[config.mk]
export PLATFORM = asap7
export DESIGN_NAME = truth_table_sweeper
export DESIGN_NICKNAME = d
export VERILOG_FILES = /design/src/rtl/cello_sweep_pkg.sv /design/src/rtl/truth_table_sweeper_settle_counter.sv /design/src/rtl/truth_table_sweeper.sv
export SDC_FILE = /design/constraint.sdc
export NUM_CORES = 1
export LEC_CHECK = 0
export ABC_AREA = 1
export BUFFER_PORTS_ARGS = -buffer_cell BUFx2_ASAP7_75t_R
export CORE_MARGIN = 1
export CORE_UTILIZATION = 25
export CORNER = TC
export CTS_BUF_LIST = BUFx8_ASAP7_75t_R BUFx16f_ASAP7_75t_R
export CTS_CLUSTER_DIAMETER = 20
export DETAILED_ROUTE_END_ITERATION = 7
export SYNTH_ARGS = -nofsm -noshare
export SYNTH_HDL_FRONTEND = slang
export SYNTH_SLANG_ARGS = --single-unit
export TNS_END_PERCENT = 1
[constraint.sdc]
# times in ps, capacitances in fF
create_clock -name clk -period 235 [get_ports clk]
set_clock_uncertainty 5 [all_clocks]
set_input_delay 11.75 -clock clk [delete_from_list [all_inputs] [get_ports clk]]
set_output_delay 11.75 -clock clk [all_outputs]
set_load 3 [all_outputs]
[src/rtl/cello_sweep_pkg.sv]
// Shared types and sizes for the 3-input truth-table sweeper.
package cello_sweep_pkg;

  typedef enum logic [1:0] {
    IDLE,
    SETTLE,
    SAMPLE,
    DONE
  } sweep_state_t;

  localparam int unsigned NUM_COMBOS = 8;
  localparam int unsigned COMBO_W    = 3;
  localparam int unsigned TABLE_W    = 8;

endpackage

[src/rtl/truth_table_sweeper_settle_counter.sv]
// Counts the cycles a combo has been held; expired flags the final settle cycle.
module settle_counter #(
  parameter int unsigned SETTLE_CYCLES = 4
) (
  input  logic clk,
  input  logic reset,
  input  logic clear,
  input  logic en,
  output logic expired
);

  localparam int unsigned CNT_W = $clog2(SETTLE_CYCLES + 1);
  localparam logic [CNT_W-1:0] LAST = CNT_W'(SETTLE_CYCLES - 1);

  logic [CNT_W-1:0] cnt_q, cnt_d;

  always_comb begin
    cnt_d = cnt_q;
    if (clear) begin
      cnt_d = '0;
    end else if (en) begin
      cnt_d = cnt_q + CNT_W'(1);
    end
  end

  always_ff @(posedge clk or posedge reset) begin
    if (reset) begin
      cnt_q <= '0;
    end else begin
      cnt_q <= cnt_d;
    end
  end

  assign expired = en && (cnt_q == LAST);

endmodule

[src/rtl/truth_table_sweeper.sv]
// Drives all 8 input combos of a 3-input logic block, samples its output after
// a settle time and assembles the observed truth table (bit 7 = combo 000).
module truth_table_sweeper
  import cello_sweep_pkg::*;
#(
  parameter int unsigned        SETTLE_CYCLES = 4,
  parameter logic [TABLE_W-1:0] EXPECTED      = 8'h1D
) (
  input  logic               clk,
  input  logic               reset,
  input  logic               start,
  output logic               in1,
  output logic               in2,
  output logic               in3,
  input  logic               dut_out,
  output logic               busy,
  output logic               done,
  output logic [TABLE_W-1:0] table_q,
  output logic               match
);

  localparam logic [COMBO_W-1:0] LAST_COMBO = COMBO_W'(NUM_COMBOS - 1);
  localparam logic [COMBO_W-1:0] TOP_BIT    = COMBO_W'(TABLE_W - 1);

  sweep_state_t       state_q, state_d;
  logic [COMBO_W-1:0] combo_q, combo_d;
  logic [TABLE_W-1:0] table_d;
  logic               match_q, match_d;
  logic               cnt_clear, cnt_en, cnt_expired;
  logic [COMBO_W-1:0] bit_idx;

  settle_counter #(
    .SETTLE_CYCLES(SETTLE_CYCLES)
  ) u_settle (
    .clk    (clk),
    .reset  (reset),
    .clear  (cnt_clear),
    .en     (cnt_en),
    .expired(cnt_expired)
  );

  assign bit_idx = TOP_BIT - combo_q;

  always_comb begin
    state_d   = state_q;
    combo_d   = combo_q;
    table_d   = table_q;
    match_d   = match_q;
    cnt_clear = 1'b0;
    cnt_en    = 1'b0;
    unique case (state_q)
      IDLE: begin
        if (start) begin
          state_d   = SETTLE;
          combo_d   = '0;
          table_d   = '0;
          match_d   = 1'b0;
          cnt_clear = 1'b1;
        end
      end
      SETTLE: begin
        cnt_en = 1'b1;
        if (cnt_expired) begin
          state_d = SAMPLE;
        end
      end
      SAMPLE: begin
        table_d[bit_idx] = dut_out;
        cnt_clear        = 1'b1;
        if (combo_q == LAST_COMBO) begin
          state_d = DONE;
          // Compare the table including this final sample so match is valid with done.
          match_d = (table_d == EXPECTED);
        end else begin
          combo_d = combo_q + COMBO_W'(1);
          state_d = SETTLE;
        end
      end
      DONE: begin
        state_d = IDLE;
      end
      default: begin
        state_d = IDLE;
      end
    endcase
  end

  always_ff @(posedge clk or posedge reset) begin
    if (reset) begin
      state_q <= IDLE;
      combo_q <= '0;
      table_q <= '0;
      match_q <= 1'b0;
    end else begin
      state_q <= state_d;
      combo_q <= combo_d;
      table_q <= table_d;
      match_q <= match_d;
    end
  end

  // Inputs are gated by state so they read 000 outside an active sweep.
  assign {in1, in2, in3} = ((state_q == SETTLE) || (state_q == SAMPLE)) ? combo_q : '0;
  assign busy            = (state_q != IDLE);
  assign done            = (state_q == DONE);
  assign match           = match_q;

endmodule

### Yosys cells after proc, flatten, opt, wreduce, memory -nomap -nowiden

Cells that the tools add are included.

* bits in registers: 17
* bits of input ports: 4
* output and inout bits: 14
* word-level logic and storage cells: 52

* add/subtract/negate cells: 3
* order comparisons: 2
* eq/ne operators: 10
* mux-type cells: 21
* reduce and logical (&&, ||, !) cells: 11

Operators with widths (count)
* case mux 8 bit (2 select lines): 1
* 2-to-1 mux 3 bit: 5
* bitwise mux 8 bit: 1
* == test 8 x 5 -> 1 bit, second input constant: 1
* 2-to-1 mux 8 bit: 1
* != test 2 bit, second input constant: 4
* case mux 2 bit (4 select lines): 1
* adder 3 x 1 -> 3 bit, second input constant: 2
* 2-to-1 mux 2 bit: 3
* case mux 3 bit (2 select lines): 1
* AND reduction 3 bit: 2
* nonzero test 2 bit: 3
* 2-to-1 mux 1 bit: 5
* == test 2 bit, second input constant: 2
* less-than comparator 3 x 4 -> 1 bit, second input constant: 1
* case mux 1 bit (2 select lines): 2
* AND reduction 2 bit: 2
* demux 1 bit (select 3 bit): 1
* == test 3 x 2 -> 1 bit, second input constant: 1
* == test 3 bit, second input constant: 1
* greater-or-equal comparator 3 x 1 -> 1 bit, second input constant: 1
* subtractor 3 bit, first input constant: 1
* == test 2 x 1 -> 1 bit, second input constant: 1
* logical AND 1 bit: 2
* other kinds (2): 2

### Logic depth before layout (Yosys ltp)

Gate-level depths: netlist of run 1.

* depth in word-level cells: 9
* gate-level depth with buffers: 8
* gate-level depth less buffers: 7

### Cells and area by module

Synthesis of run 1 repeated with hierarchy kept, for this count alone.

* cells, all modules: 126
* area total of the unflattened synthesis: 17.467 µm²

Modules (own cells, without submodules)
* truth_table_sweeper: times used 1, cells each 105, area each 14.842 µm²
* settle_counter: times used 1, cells each 21, area each 2.624 µm²

### Worst setup path after synthesis of run 1

OpenSTA, ideal clock, no wires.

* path kind: register to register
* start point: reg combo_q[0]
* end point: reg match_q, in the netlist match
* setup time: 22.7 ps
* data arrival time: 201.4 ps
* slack: 5.9 ps
* cell stages (with the launch flop): 8
* path buffers: 0
* clock period less this slack: 229.1 ps
* cells stage by stage: DFFASRHQNx1 NAND2x1 INVx2 NAND2x1 OAI21x1 NOR2x1 NAND3x1 OAI21x1

* longest elaborated chain between the ends: 9
* elaborated cells between the ends (all ways): 13

RTL lines
* start, declared: RTL line truth_table_sweeper.sv:26 `logic [COMBO_W-1:0] combo_q, combo_d;`
* start signal, assigned: RTL line truth_table_sweeper.sv:96 `combo_q <= combo_d;`
* subtractor 3 bit: RTL line truth_table_sweeper.sv:42 `assign bit_idx = TOP_BIT - combo_q;`
* less-than comparator 3 x 4 -> 1 bit (implied by the code) / greater-or-equal comparator 3 x 1 -> 1 bit (equally long branches): RTL line truth_table_sweeper.sv:68 `table_d[bit_idx] = dut_out;`
* logical AND 1 bit (implied by the code): RTL line truth_table_sweeper.sv:68
* 2-to-1 mux 1 bit (implied by the code): RTL line truth_table_sweeper.sv:68
* demux 1 bit (select 3 bit): RTL line truth_table_sweeper.sv:68
* bitwise mux 8 bit: RTL line truth_table_sweeper.sv:68
* == test 8 x 5 -> 1 bit: RTL line truth_table_sweeper.sv:73 `match_d = (table_d == EXPECTED);`
* 2-to-1 mux 1 bit: RTL line truth_table_sweeper.sv:70 `if (combo_q == LAST_COMBO) begin`
* case mux 1 bit (2 select lines): RTL line truth_table_sweeper.sv:51 `unique case (state_q)`
* end signal, assigned: RTL line truth_table_sweeper.sv:98 `match_q <= match_d;`
* end, declared: RTL line truth_table_sweeper.sv:28 `logic match_q, match_d;`

Parallel ways exist; a longest one is shown, timed or not. The select of a mux whose other input is x is not followed.
A chain may end at the register's enable or synchronous reset.

### Worst setup path after layout of run 1

* start point: reg state_q[1]
* end point: out in3

* longest elaborated chain between the ends: 3
* elaborated cells between the ends (all ways): 4

RTL lines
* start, declared: RTL line truth_table_sweeper.sv:25 `sweep_state_t state_q, state_d;`
* start signal, assigned: RTL line truth_table_sweeper.sv:95 `state_q <= state_d;`
* == test 2 x 1 -> 1 bit / == test 2 bit (equally long branches): RTL line truth_table_sweeper.sv:103 `assign {in1, in2, in3} = ((state_q == SETTLE) || (state_q == SAMPLE)) ? combo_q : '0;`
* logical OR 1 bit *: RTL line truth_table_sweeper.sv:103
* 2-to-1 mux 3 bit *: RTL line truth_table_sweeper.sv:103
* end, declared: RTL line truth_table_sweeper.sv:14 `output logic in3,`

Every way passes the cells marked *; elsewhere a longest branch is shown, timed or not.

==> results.json, run 1 <==
{
  "syn_to_final_growth_pct": 33.2,
  "worstPathRequired_ps": 218,
  "grt_max_degree": 18,
  "drc": 0,
  "synthAdderAreaFrac_pct": 0,
  "clock_latency_ps": 44,
  "drive_gt1_share_pct": 33.7,
  "dieWidth_um": 9.99,
  "rows": 29,
  "start_util_pct": 25.7,
  "num_vias": 1146,
  "critPathMaxStageDelay_ps": 70,
  "violations": "negative setup slack",
  "dr.pass1.iters": 2,
  "grt_pass1_vias": 1047,
  "avgSynthCellArea_um2": 0.132,
  "relSlewSlack_pct": 53.7,
  "synth_area_um2": 16.0,
  "finalHoldViolations": 0,
  "synth-seq-cells": 17,
  "drt_iter0_markers": 7,
  "vdd_ir_drop_max_uv": 3820,
  "grt.overflow.total": 0,
  "avgRoutedWirePerCell_um": 1.34,
  "worstSetupPathType": "reg -> out",
  "dieArea_um2": 99.8,
  "cp-start-kind": "flop",
  "die_h_um": 9.99,
  "htreeDepth": 1,
  "finalCriticalPeriod_ps": 235,
  "final_cell_mix": "DFFASRHQNx1 (17), TIEHIx1 (17), INVx1 (16), BUFx2 (15), NAND2x1 (14)",
  "path_max_fanout": 5,
  "grt_pass1_wl_um": 507,
  "post-route-period-util_pct": 100,
  "wl_m4_um": 23,
  "cts_inserted_buffers": 3,
  "crit_chain": "BUFx3 -> NOR2x2 -> BUFx6f -> OA21x2 -> BUFx6f",
  "antenna_cells": 0,
  "yosysSeqAreaShare_pct": 40.4,
  "postRouteAntennaNets": 0,
  "p_leak_nw": 17.2,
  "yosysUniqueCellTypes": 26,
  "wl_m3_um": 144,
  "synth_comb_area_leader": "simple AND/OR/NAND/NOR gates",
  "finalWeightedCongestion": 0.505,
  "wl_m2_um": 124,
  "nets": 171,
  "yosysWarnings": 1,
  "clk_pin_slew_ps": 14,
  "routed_wl_um": 300,
  "setup_ws_ps": -0.157,
  "cap_violations": 0,
  "place_ws_ps": 7.25,
  "nFillCells": 313,
  "path_common_cell": "BUFx6f",
  "powerDensity_nw_per_um2": 19000,
  "dp_hpwl_um": 243,
  "drv_slew": 0,
  "cts_tree": "done",
  "rsz0062_at_grt": "true",
  "coreArea_um2": 62.2,
  "io_buffer_count": 17,
  "timing.fmax_mhz": 4250,
  "syn_inst": 121,
  "hp-class": "in -> reg",
  "avgViaCountPerCell": 5.12,
  "yosys.area_share.simple_pct": 24.3,
  "clockBufferDepth": 2,
  "gr-usage-all-layers_pct": 4.00,
  "critical_path_arrival_ps": 218,
  "cp-end-kind": "output pin",
  "crit_slowest_cell": "DFFASRHQNx1",
  "clock-root-buffer": "BUFx8",
  "whs_ps": 0.0968,
  "num_io_pins": 18,
  "synth-xor-area-share_pct": 0,
  "synth-compound-area-share_pct": 24.3,
  "finalSetupViolations": 3,
  "status": "finished with violations",
  "finalPower_uw": 405,
  "worstMarginPinSlew_ps": 148,
  "cts_sinks": 17
}
cells by family (layout without fill, tap and decap cells):
logic type	Yosys count	count (layout)
buffers and inverters	29	58
AND/OR/NAND/NOR	38	38
flip-flops	17	17
AO/OA/AOI/OAI	36	36
other	1	17
cell type report:
type                    count  area, µm²  area share (%)
clock buffers               3      0.525            2.47
clock inverters             1     0.0583           0.274
inverters                  24       1.18            5.55
multi-input cells          74       7.87            37.0
flip-flops and latches     17       6.44            30.3
well taps                  58       1.69            7.95
tie cells                  17      0.744            3.50
repair buffers             30       2.76            13.0
worst paths after layout:
kind / startpoint / to / slack, ps / depth (start not counted)
min in group asynchronous: reset / state_q[0] / 13 / 3
min: start / combo_q[2] / 0.1 / 4
min reg2reg: table_q[0] / table_q[0] / 61 / 1
max: state_q[1] / in3 / -0.2 / 5
max reg2reg: state_q[1] / u_settle.cnt_q[2] / 3 / 5
max in group asynchronous: reset / table_q[3] / 185 / 3
per-layer routing:
| metal | vias up | track usage, % | share of wire (%) |
|---|---|---|---|
| M3 | 53 | 7.70 | 48 |
| M6 | 0 | 0 | 0 |
| M5 | 0 | 0.728 | 2.3 |
| M1 | 458 | - | - |
| M4 | 14 | 1.89 | 7.7 |
| M2 | 621 | 9.07 | 41 |
| M7 | - | 0 | 0 |
synthesized netlist by cell type, drive strengths merged:
cell / number / share of area (%)
AND2: 3 / 2.0
AND3: 1 / 0.55
AO21: 13 / 7.2
AO22: 4 / 3.3
AO32: 1 / 0.73
AOI21: 3 / 2.2
BUF: 5 / 3.6
DFFASRHQN: 17 / 40
INV: 24 / 7.2
NAND2: 17 / 10
NAND3: 4 / 4.0
NOR2: 11 / 6.4
OA21: 5 / 3.2
OAI21: 8 / 5.8
OAI22: 2 / 1.8
OR4: 2 / 1.3
TIEHI: 1 / 0.27
worst max-delay path, delay by kind of cell, from the launching register on:
kind,cells,cell delay [ps]
AO/OA/AOI/OAI,1,25
flip-flops,1,70
AND/OR/NAND/NOR,1,12
buffers and inverters,3,66
what timing repair did:
| action | CTS | global route |
|---|---|---|
| hold buffers | 1 | 0 |
| setup endpoints to repair | 3 | 6 |
| resized for setup | 11 | 1 |
| hold endpoints to repair | 17 | 0 |
| pin swaps | 1 | 1 |
| setup buffers | 3 | 2 |
| gates cloned | 0 | 0 |
sequential cells by signal, summed over array words and instances, names as in the netlist:
register	count
state_q	2
combo_q	3
match	1
u_settle.cnt_q	3
table_q	8
power by group:
part           internal, mW  leakage [nW]  total (mW)  switching, mW
clock                0.0445         0.767      0.0736         0.0292
combinational        0.0997          13.9       0.226          0.126
sequential           0.0893          2.54       0.105         0.0161
metrics by stage:
step	cells	cell area, µm²	utilization, %	TNS [ps]
2_1_floorplan	137	16.7	-	0
3_3_place_gp	214	19.8	31.8	0
3_5_place_dp	214	19.8	31.8	0
4_1_cts	222	21.1	33.9	-3.73
5_1_grt	224	21.3	34.2	-20.9
6_report	224	21.3	34.2	-0.253
(Power assumes the default switching activity.)
==> run 2: changes to the inputs <==
--- a/config.mk
+++ b/config.mk
@@ -15,5 +15,7 @@
 export DETAILED_ROUTE_END_ITERATION = 7
 export SYNTH_ARGS = -nofsm -noshare
 export SYNTH_HDL_FRONTEND = slang
+export SYNTH_HIERARCHICAL = 1
+export SYNTH_MINIMUM_KEEP_SIZE = 0
 export SYNTH_SLANG_ARGS = --single-unit
 export TNS_END_PERCENT = 1
==> results.json, run 2 <==
{
  "seqCellArea_um2": 6.44,
  "clk_pin_slew_ps": 15,
  "post-route-period-util_pct": 96.9,
  "wl_m4_um": 22,
  "cp_top_family": "flip-flops",
  "yosysWarnings": 33,
  "synth-seq-cells": 17,
  "postRouteAntennaNets": 0,
  "synthAdderAreaFrac_pct": 0,
  "cp-start-kind": "flop",
  "nFillCells": 331,
  "cts_sinks": 17,
  "syn_inst": 126,
  "synth_area_um2": 17.5,
  "cts_tree": "done",
  "vdd_ir_drop_max_uv": 3990,
  "synth-xor-area-share_pct": 0,
  "path_max_fanout": 4,
  "finalCriticalPeriod_ps": 228,
  "worstPathRequired_ps": 218,
  "gr-usage-all-layers_pct": 3.73,
  "dpl_cell_area_um2": 21.1,
  "dp_hpwl_um": 246,
  "top_regs": "table_q (8), combo_q (3), u_settle/cnt_q (3)",
  "yosysSeqAreaShare_pct": 36.9,
  "worstSetupPathType": "reg -> out",
  "hp-class": "in -> reg",
  "finalWeightedCongestion": 0.493,
  "worstMarginPinSlew_ps": 126,
  "drt_iter0_markers": 10,
  "dieArea_um2": 107,
  "antenna_cells": 0,
  "wl_m3_um": 144,
  "critical_path_arrival_ps": 211,
  "clock-root-buffer": "BUFx8",
  "status": "completed",
  "synth_ff_type": "DFFASRHQNx1",
  "wl_m2_um": 136,
  "drive_gt1_share_pct": 36.6,
  "powerDensity_nw_per_um2": 17600,
  "synthTopCellsByCount": "INVx1 (18), DFFASRHQNx1 (17), NAND2x1 (11), OAI21x1 (11), NOR2x1 (9)",
  "rows": 30,
  "multi_input_area_um2": 8.78,
  "synth-compound-area-share_pct": 22.4,
  "synth_comb_area_leader": "simple AND/OR/NAND/NOR gates",
  "drc": 0,
  "syn_to_final_growth_pct": 29.0,
  "crit_slowest_cell": "DFFASRHQNx1",
  "finalSetupTns_ps": 0,
  "rsz0062_at_grt": "false",
  "largest-register": "table_q",
  "dr.pass1.iters": 3,
  "cp-end-kind": "output pin",
  "synth_top_area_share_pct": 36.9,
  "routed_wl_um": 308,
  "post-synth-top-count-cell": "INVx1",
  "clock_latency_ps": 44,
  "nets": 177,
  "timing.fmax_mhz": 4390,
  "final_cell_mix": "BUFx2 (19), INVx1 (18), DFFASRHQNx1 (17), TIEHIx1 (17)",
  "avgRoutedWirePerCell_um": 1.33,
  "yosys.area_share.simple_pct": 27.2,
  "crit_chain": "INVx2 -> NOR2x2 -> BUFx3 -> OA21x2 -> BUFx2",
  "drv_slew": 0,
  "relSlewSlack_pct": 60.6,
  "mostFrequentLayoutCell": "BUFx2",
  "dieWidth_um": 10.4,
  "clockBufferDepth": 2,
  "die_h_um": 10.4,
  "yosysUniqueCellTypes": 28,
  "avgViaCountPerCell": 5.04,
  "final_cell_area_um2": 22.5,
  "cts_inserted_buffers": 3,
  "num_io_pins": 18,
  "coreArea_um2": 67.4,
  "p_leak_nw": 18.3,
  "io_buffer_count": 17,
  "cap_violations": 0,
  "fin_util_pct": 33.4,
  "finalPower_uw": 396,
  "synthTopCellsByArea": "DFFASRHQNx1 (37%), OAI21x1 (7.3%), NAND2x1 (5.5%), NAND3x1 (5.5%), INVx1 (4.5%)",
  "async_flop_share_pct": 100,
  "critPathBufInv": 3,
  "finalSetupViolations": 0,
  "start_util_pct": 25.9,
  "htreeDepth": 1,
  "grt_pass1_vias": 1105,
  "num_vias": 1170,
  "largest_register_ffs": 8,
  "grt_pass1_wl_um": 520,
  "critPathMaxStageDelay_ps": 65,
  "finalHoldViolations": 0,
  "avgSynthCellArea_um2": 0.139,
  "grt.overflow.total": 0,
  "grt_max_degree": 15,
  "yosys.area.top_type": "DFFASRHQNx1"
}
run 2: cell count changes after synthesis, moves of 2 or more:
cell and change:
OAI21x1 +3, NOR2x2 +3, NAND2x2 +3, OAI22x1 +2
NAND2x1 -4, OR4x1 -2, AO21x1 -6, NAND3x1 +2
run 2: routing by layer:
layer / share of wire [%] / track usage, % / vias to the layer above
M7: 0 / 0 / -
M6: 0 / 0 / 0
M5: 1.6 / 0.735 / 0
M4: 7.1 / 1.79 / 8
M3: 47 / 7.08 / 40
M2: 44 / 8.60 / 652
M1: - / - / 470
run 2: where the power goes:
part	switching, mW	leakage [nW]	internal (mW)
logic	0.135	14.9	0.0820
clock network	0.0311	0.819	0.0455
registers	0.0150	2.54	0.0873
total	0.181	18.3	0.215
run 2: path summary, 6_finish.rpt:
path,from,to,slack [ps],depth (start not counted)
max,state_q[0],in1,7,5
max in group asynchronous,reset,table_q[5],191,3
max reg2reg,combo_q[0],match,15,8
min,dut_out,table_q[4],5,3
min in group asynchronous,reset,table_q[0],9,3
min reg2reg,table_q[0],table_q[0],52,1
run 2: timing repair:
action,4_1_cts,5_1_grt
gates resized for setup,2,2
setup buffers,4,0
pin swaps,1,1
endpoints found under the setup margin,3,3
hold buffers,4,0
hold endpoints to repair,18,0
run 2: cell families (layout without fill, tap and decap cells):
kind of cell	Yosys count	count (layout)
buffers and inverters	32	63
flip-flops	17	17
AO/OA/AOI/OAI	34	34
AND/OR/NAND/NOR	41	41
other	2	17
run 2: metrics by stage:
stage	hold WS (ps)	setup WS, ps	cells
final	4.66	7.35	232
after floorplan	-7.71	17.0	141
after CTS	3.60	4.27	232
after detailed placement	11.6	11.9	220
after global placement	11.6	14.3	220
after global routing	5.80	0.114	232
run 2: worst register-to-register path: stages, from the launching register on:
cell and delay [ps]:
DFFASRHQNx1 60, BUFx6f 31, NOR2x2 19, NAND2x1 15
NAND2x1 16, OAI21x1 18, NOR2x1 15, NAND2x1 11
OAI21x1 13
run 2: area by class of cell:
class                           count  share of cell area, %
Clock buffer                        3                   2.33
Clock inverter                      1                  0.388
Inverter                           27                   6.67
Multi-Input combinational cell     75                   39.0
Sequential cell                    17                   28.6
Tap cell                           60                   7.77
Tie cell                           17                   3.30
Timing Repair Buffer               32                   12.0
==> run 3: changes to the inputs <==
--- a/config.mk
+++ b/config.mk
@@ -7,7 +7,7 @@
 export LEC_CHECK = 0
 export ABC_AREA = 1
 export BUFFER_PORTS_ARGS = -buffer_cell BUFx2_ASAP7_75t_R
-export CORE_MARGIN = 1
+export CORE_MARGIN = 0.5
 export CORE_UTILIZATION = 25
 export CORNER = TC
 export CTS_BUF_LIST = BUFx8_ASAP7_75t_R BUFx16f_ASAP7_75t_R
==> results.json, run 3 (synthesis gave the netlist of run 2 again) <==
{
  "status": "completed",
  "drive_gt1_share_pct": 36.0,
  "critical_path_arrival_ps": 211,
  "finalSetupTns_ps": 0,
  "final_cell_mix": "INVx1 (19), BUFx2 (18), DFFASRHQNx1 (17), TIEHIx1 (17)",
  "grt_pass1_wl_um": 509,
  "cts_sinks": 17,
  "rsz0062_at_grt": "false",
  "largest_register_ffs": 8,
  "worstPathRequired_ps": 218,
  "die_h_um": 9.36,
  "dr.pass1.iters": 2,
  "htreeDepth": 1,
  "mostFrequentLayoutCell": "INVx1",
  "wl_m3_um": 137,
  "postRouteAntennaNets": 0,
  "dpl_cell_area_um2": 21.1,
  "power.switching_uw": 179,
  "post-route-period-util_pct": 97.0,
  "io_buffer_count": 17,
  "drv_slew": 0,
  "clockBufferDepth": 2,
  "instances_no_fill": 232,
  "rows": 30,
  "nets": 177,
  "num_vias": 1184,
  "vdd_ir_drop_max_uv": 4340,
  "critPathMaxStageDelay_ps": 65,
  "grt_pass1_vias": 1115,
  "swShare_pct": 45.6,
  "coreArea_um2": 67.4,
  "cp-end-kind": "output pin",
  "pwr-share-clk_pct": 18.6,
  "finalWeightedCongestion": 0.485,
  "finalHoldViolations": 0,
  "finalCriticalPeriod_ps": 228,
  "p_leak_nw": 18.5,
  "pwr-share-seq_pct": 26.6,
  "start_util_pct": 25.9,
  "final_cell_area_um2": 22.6,
  "drt_iter0_markers": 25,
  "worstSetupPathType": "reg -> out",
  "clock-root-buffer": "BUFx8",
  "top_regs": "table_q (8), combo_q (3), u_settle/cnt_q (3)",
  "cap_violations": 0,
  "drc": 0,
  "powerDensity_nw_per_um2": 17400,
  "avgRoutedWirePerCell_um": 1.33,
  "path_max_fanout": 4,
  "routed_wl_um": 308,
  "comb_power_share_pct": 54.8,
  "dieWidth_um": 9.36,
  "wl_m4_um": 20,
  "cts_tree": "done",
  "timing.fmax_mhz": 4380,
  "clock_latency_ps": 44,
  "crit_slowest_cell": "DFFASRHQNx1",
  "gr-usage-all-layers_pct": 4.67,
  "intPower_uw": 213,
  "wl_m2_um": 142,
  "dieArea_um2": 87.6,
  "num_io_pins": 18,
  "nFillCells": 343,
  "antenna_cells": 0,
  "crit_chain": "INVx2 -> NOR2x2 -> BUFx6f -> OA21x2 -> BUFx3",
  "cp-start-kind": "flop",
  "avgViaCountPerCell": 5.10,
  "largest-register": "table_q",
  "dp_hpwl_um": 244,
  "syn_to_final_growth_pct": 29.1,
  "cts_inserted_buffers": 3,
  "finalSetupViolations": 0,
  "grt.overflow.total": 0,
  "place_inst": 220,
  "hp-class": "in -> reg",
  "relSlewSlack_pct": 60.9,
  "grt_max_degree": 15,
  "worstMarginPinSlew_ps": 125,
  "clk_pin_slew_ps": 14
}
-- run 3: cell types whose count changed in the layout (fill, tap and decap cells not counted) --
cell | before | now
BUFx2 | 19 | 18
INVx4 | 2 | 1
INVx1 | 18 | 19
BUFx6f | 3 | 4
-- run 3: through the flow --
step                      total power, mW  utilization, %  hold slack (ps)  setup slack [ps]
after floorplan                     0.280               -            -7.71              17.0
after detailed placement            0.306            31.4             12.6              13.0
after global routing                0.410            33.5             4.52             0.881
final                               0.392            33.5             4.40              6.94
after CTS                           0.390            33.1             4.15             0.166
after global placement              0.305            31.4             12.3              14.2
-- run 3: per-layer routing --
metal / vias up / GRT usage, % / share of wire [%]
M1: 470 / - / -
M2: 662 / 11.5 / 46
M3: 42 / 8.14 / 44
M4: 10 / 1.97 / 6.5
M5: 0 / 1.32 / 2.6
M6: 0 / 0 / 0
M7: - / 0 / 0
-- run 3: worst paths after layout --
kind	startpoint	to	slack (ps)	depth (start not counted)
max	state_q[0]	in2	7	5
min	dut_out	table_q[4]	4	3
max reg2reg	state_q[1]	match	10	7
min reg2reg	table_q[0]	table_q[0]	52	1
max in group asynchronous	reset	combo_q[1]	192	3
min in group asynchronous	reset	combo_q[0]	9	3
-- run 3: layout make-up --
type                            instances  area, µm²  area share [%]
Tap cell                               60       1.75            7.76
Clock buffer                            3      0.525            2.33
Inverter                               27       1.50            6.66
Timing Repair Buffer                   32       2.77            12.3
Tie cell                               17      0.744            3.30
Clock inverter                          1     0.0437           0.194
Multi-Input combinational cell         75       8.78            38.9
Sequential cell                        17       6.44            28.6
-- run 3: worst max-delay path, delay by kind of cell, from the launching register on --
family	cells	cell delay [ps]
buffers and inverters	3	63
flip-flops	1	65
AO/OA/AOI/OAI	1	23
AND/OR/NAND/NOR	1	16
-- run 3: power by group through the flow --
| stage | clock, mW | sequential (mW) | combinational [mW] |
|---|---|---|---|
| 2_1_floorplan | 0 | 0.108 | 0.172 |
| 5_1_grt | 0.0787 | 0.106 | 0.226 |
| 3_3_place_gp | 0 | 0.108 | 0.197 |
| 6_report | 0.0731 | 0.104 | 0.215 |
| 3_5_place_dp | 0 | 0.109 | 0.198 |
| 4_1_cts | 0.0750 | 0.104 | 0.211 |
-- run 3: timing repair --
action	4_1_cts	5_1_grt
pin swaps	0	1
hold endpoints to repair	18	0
resized for setup	1	5
hold buffers	4	0
endpoints found under the setup margin	3	3
setup buffers	3	1
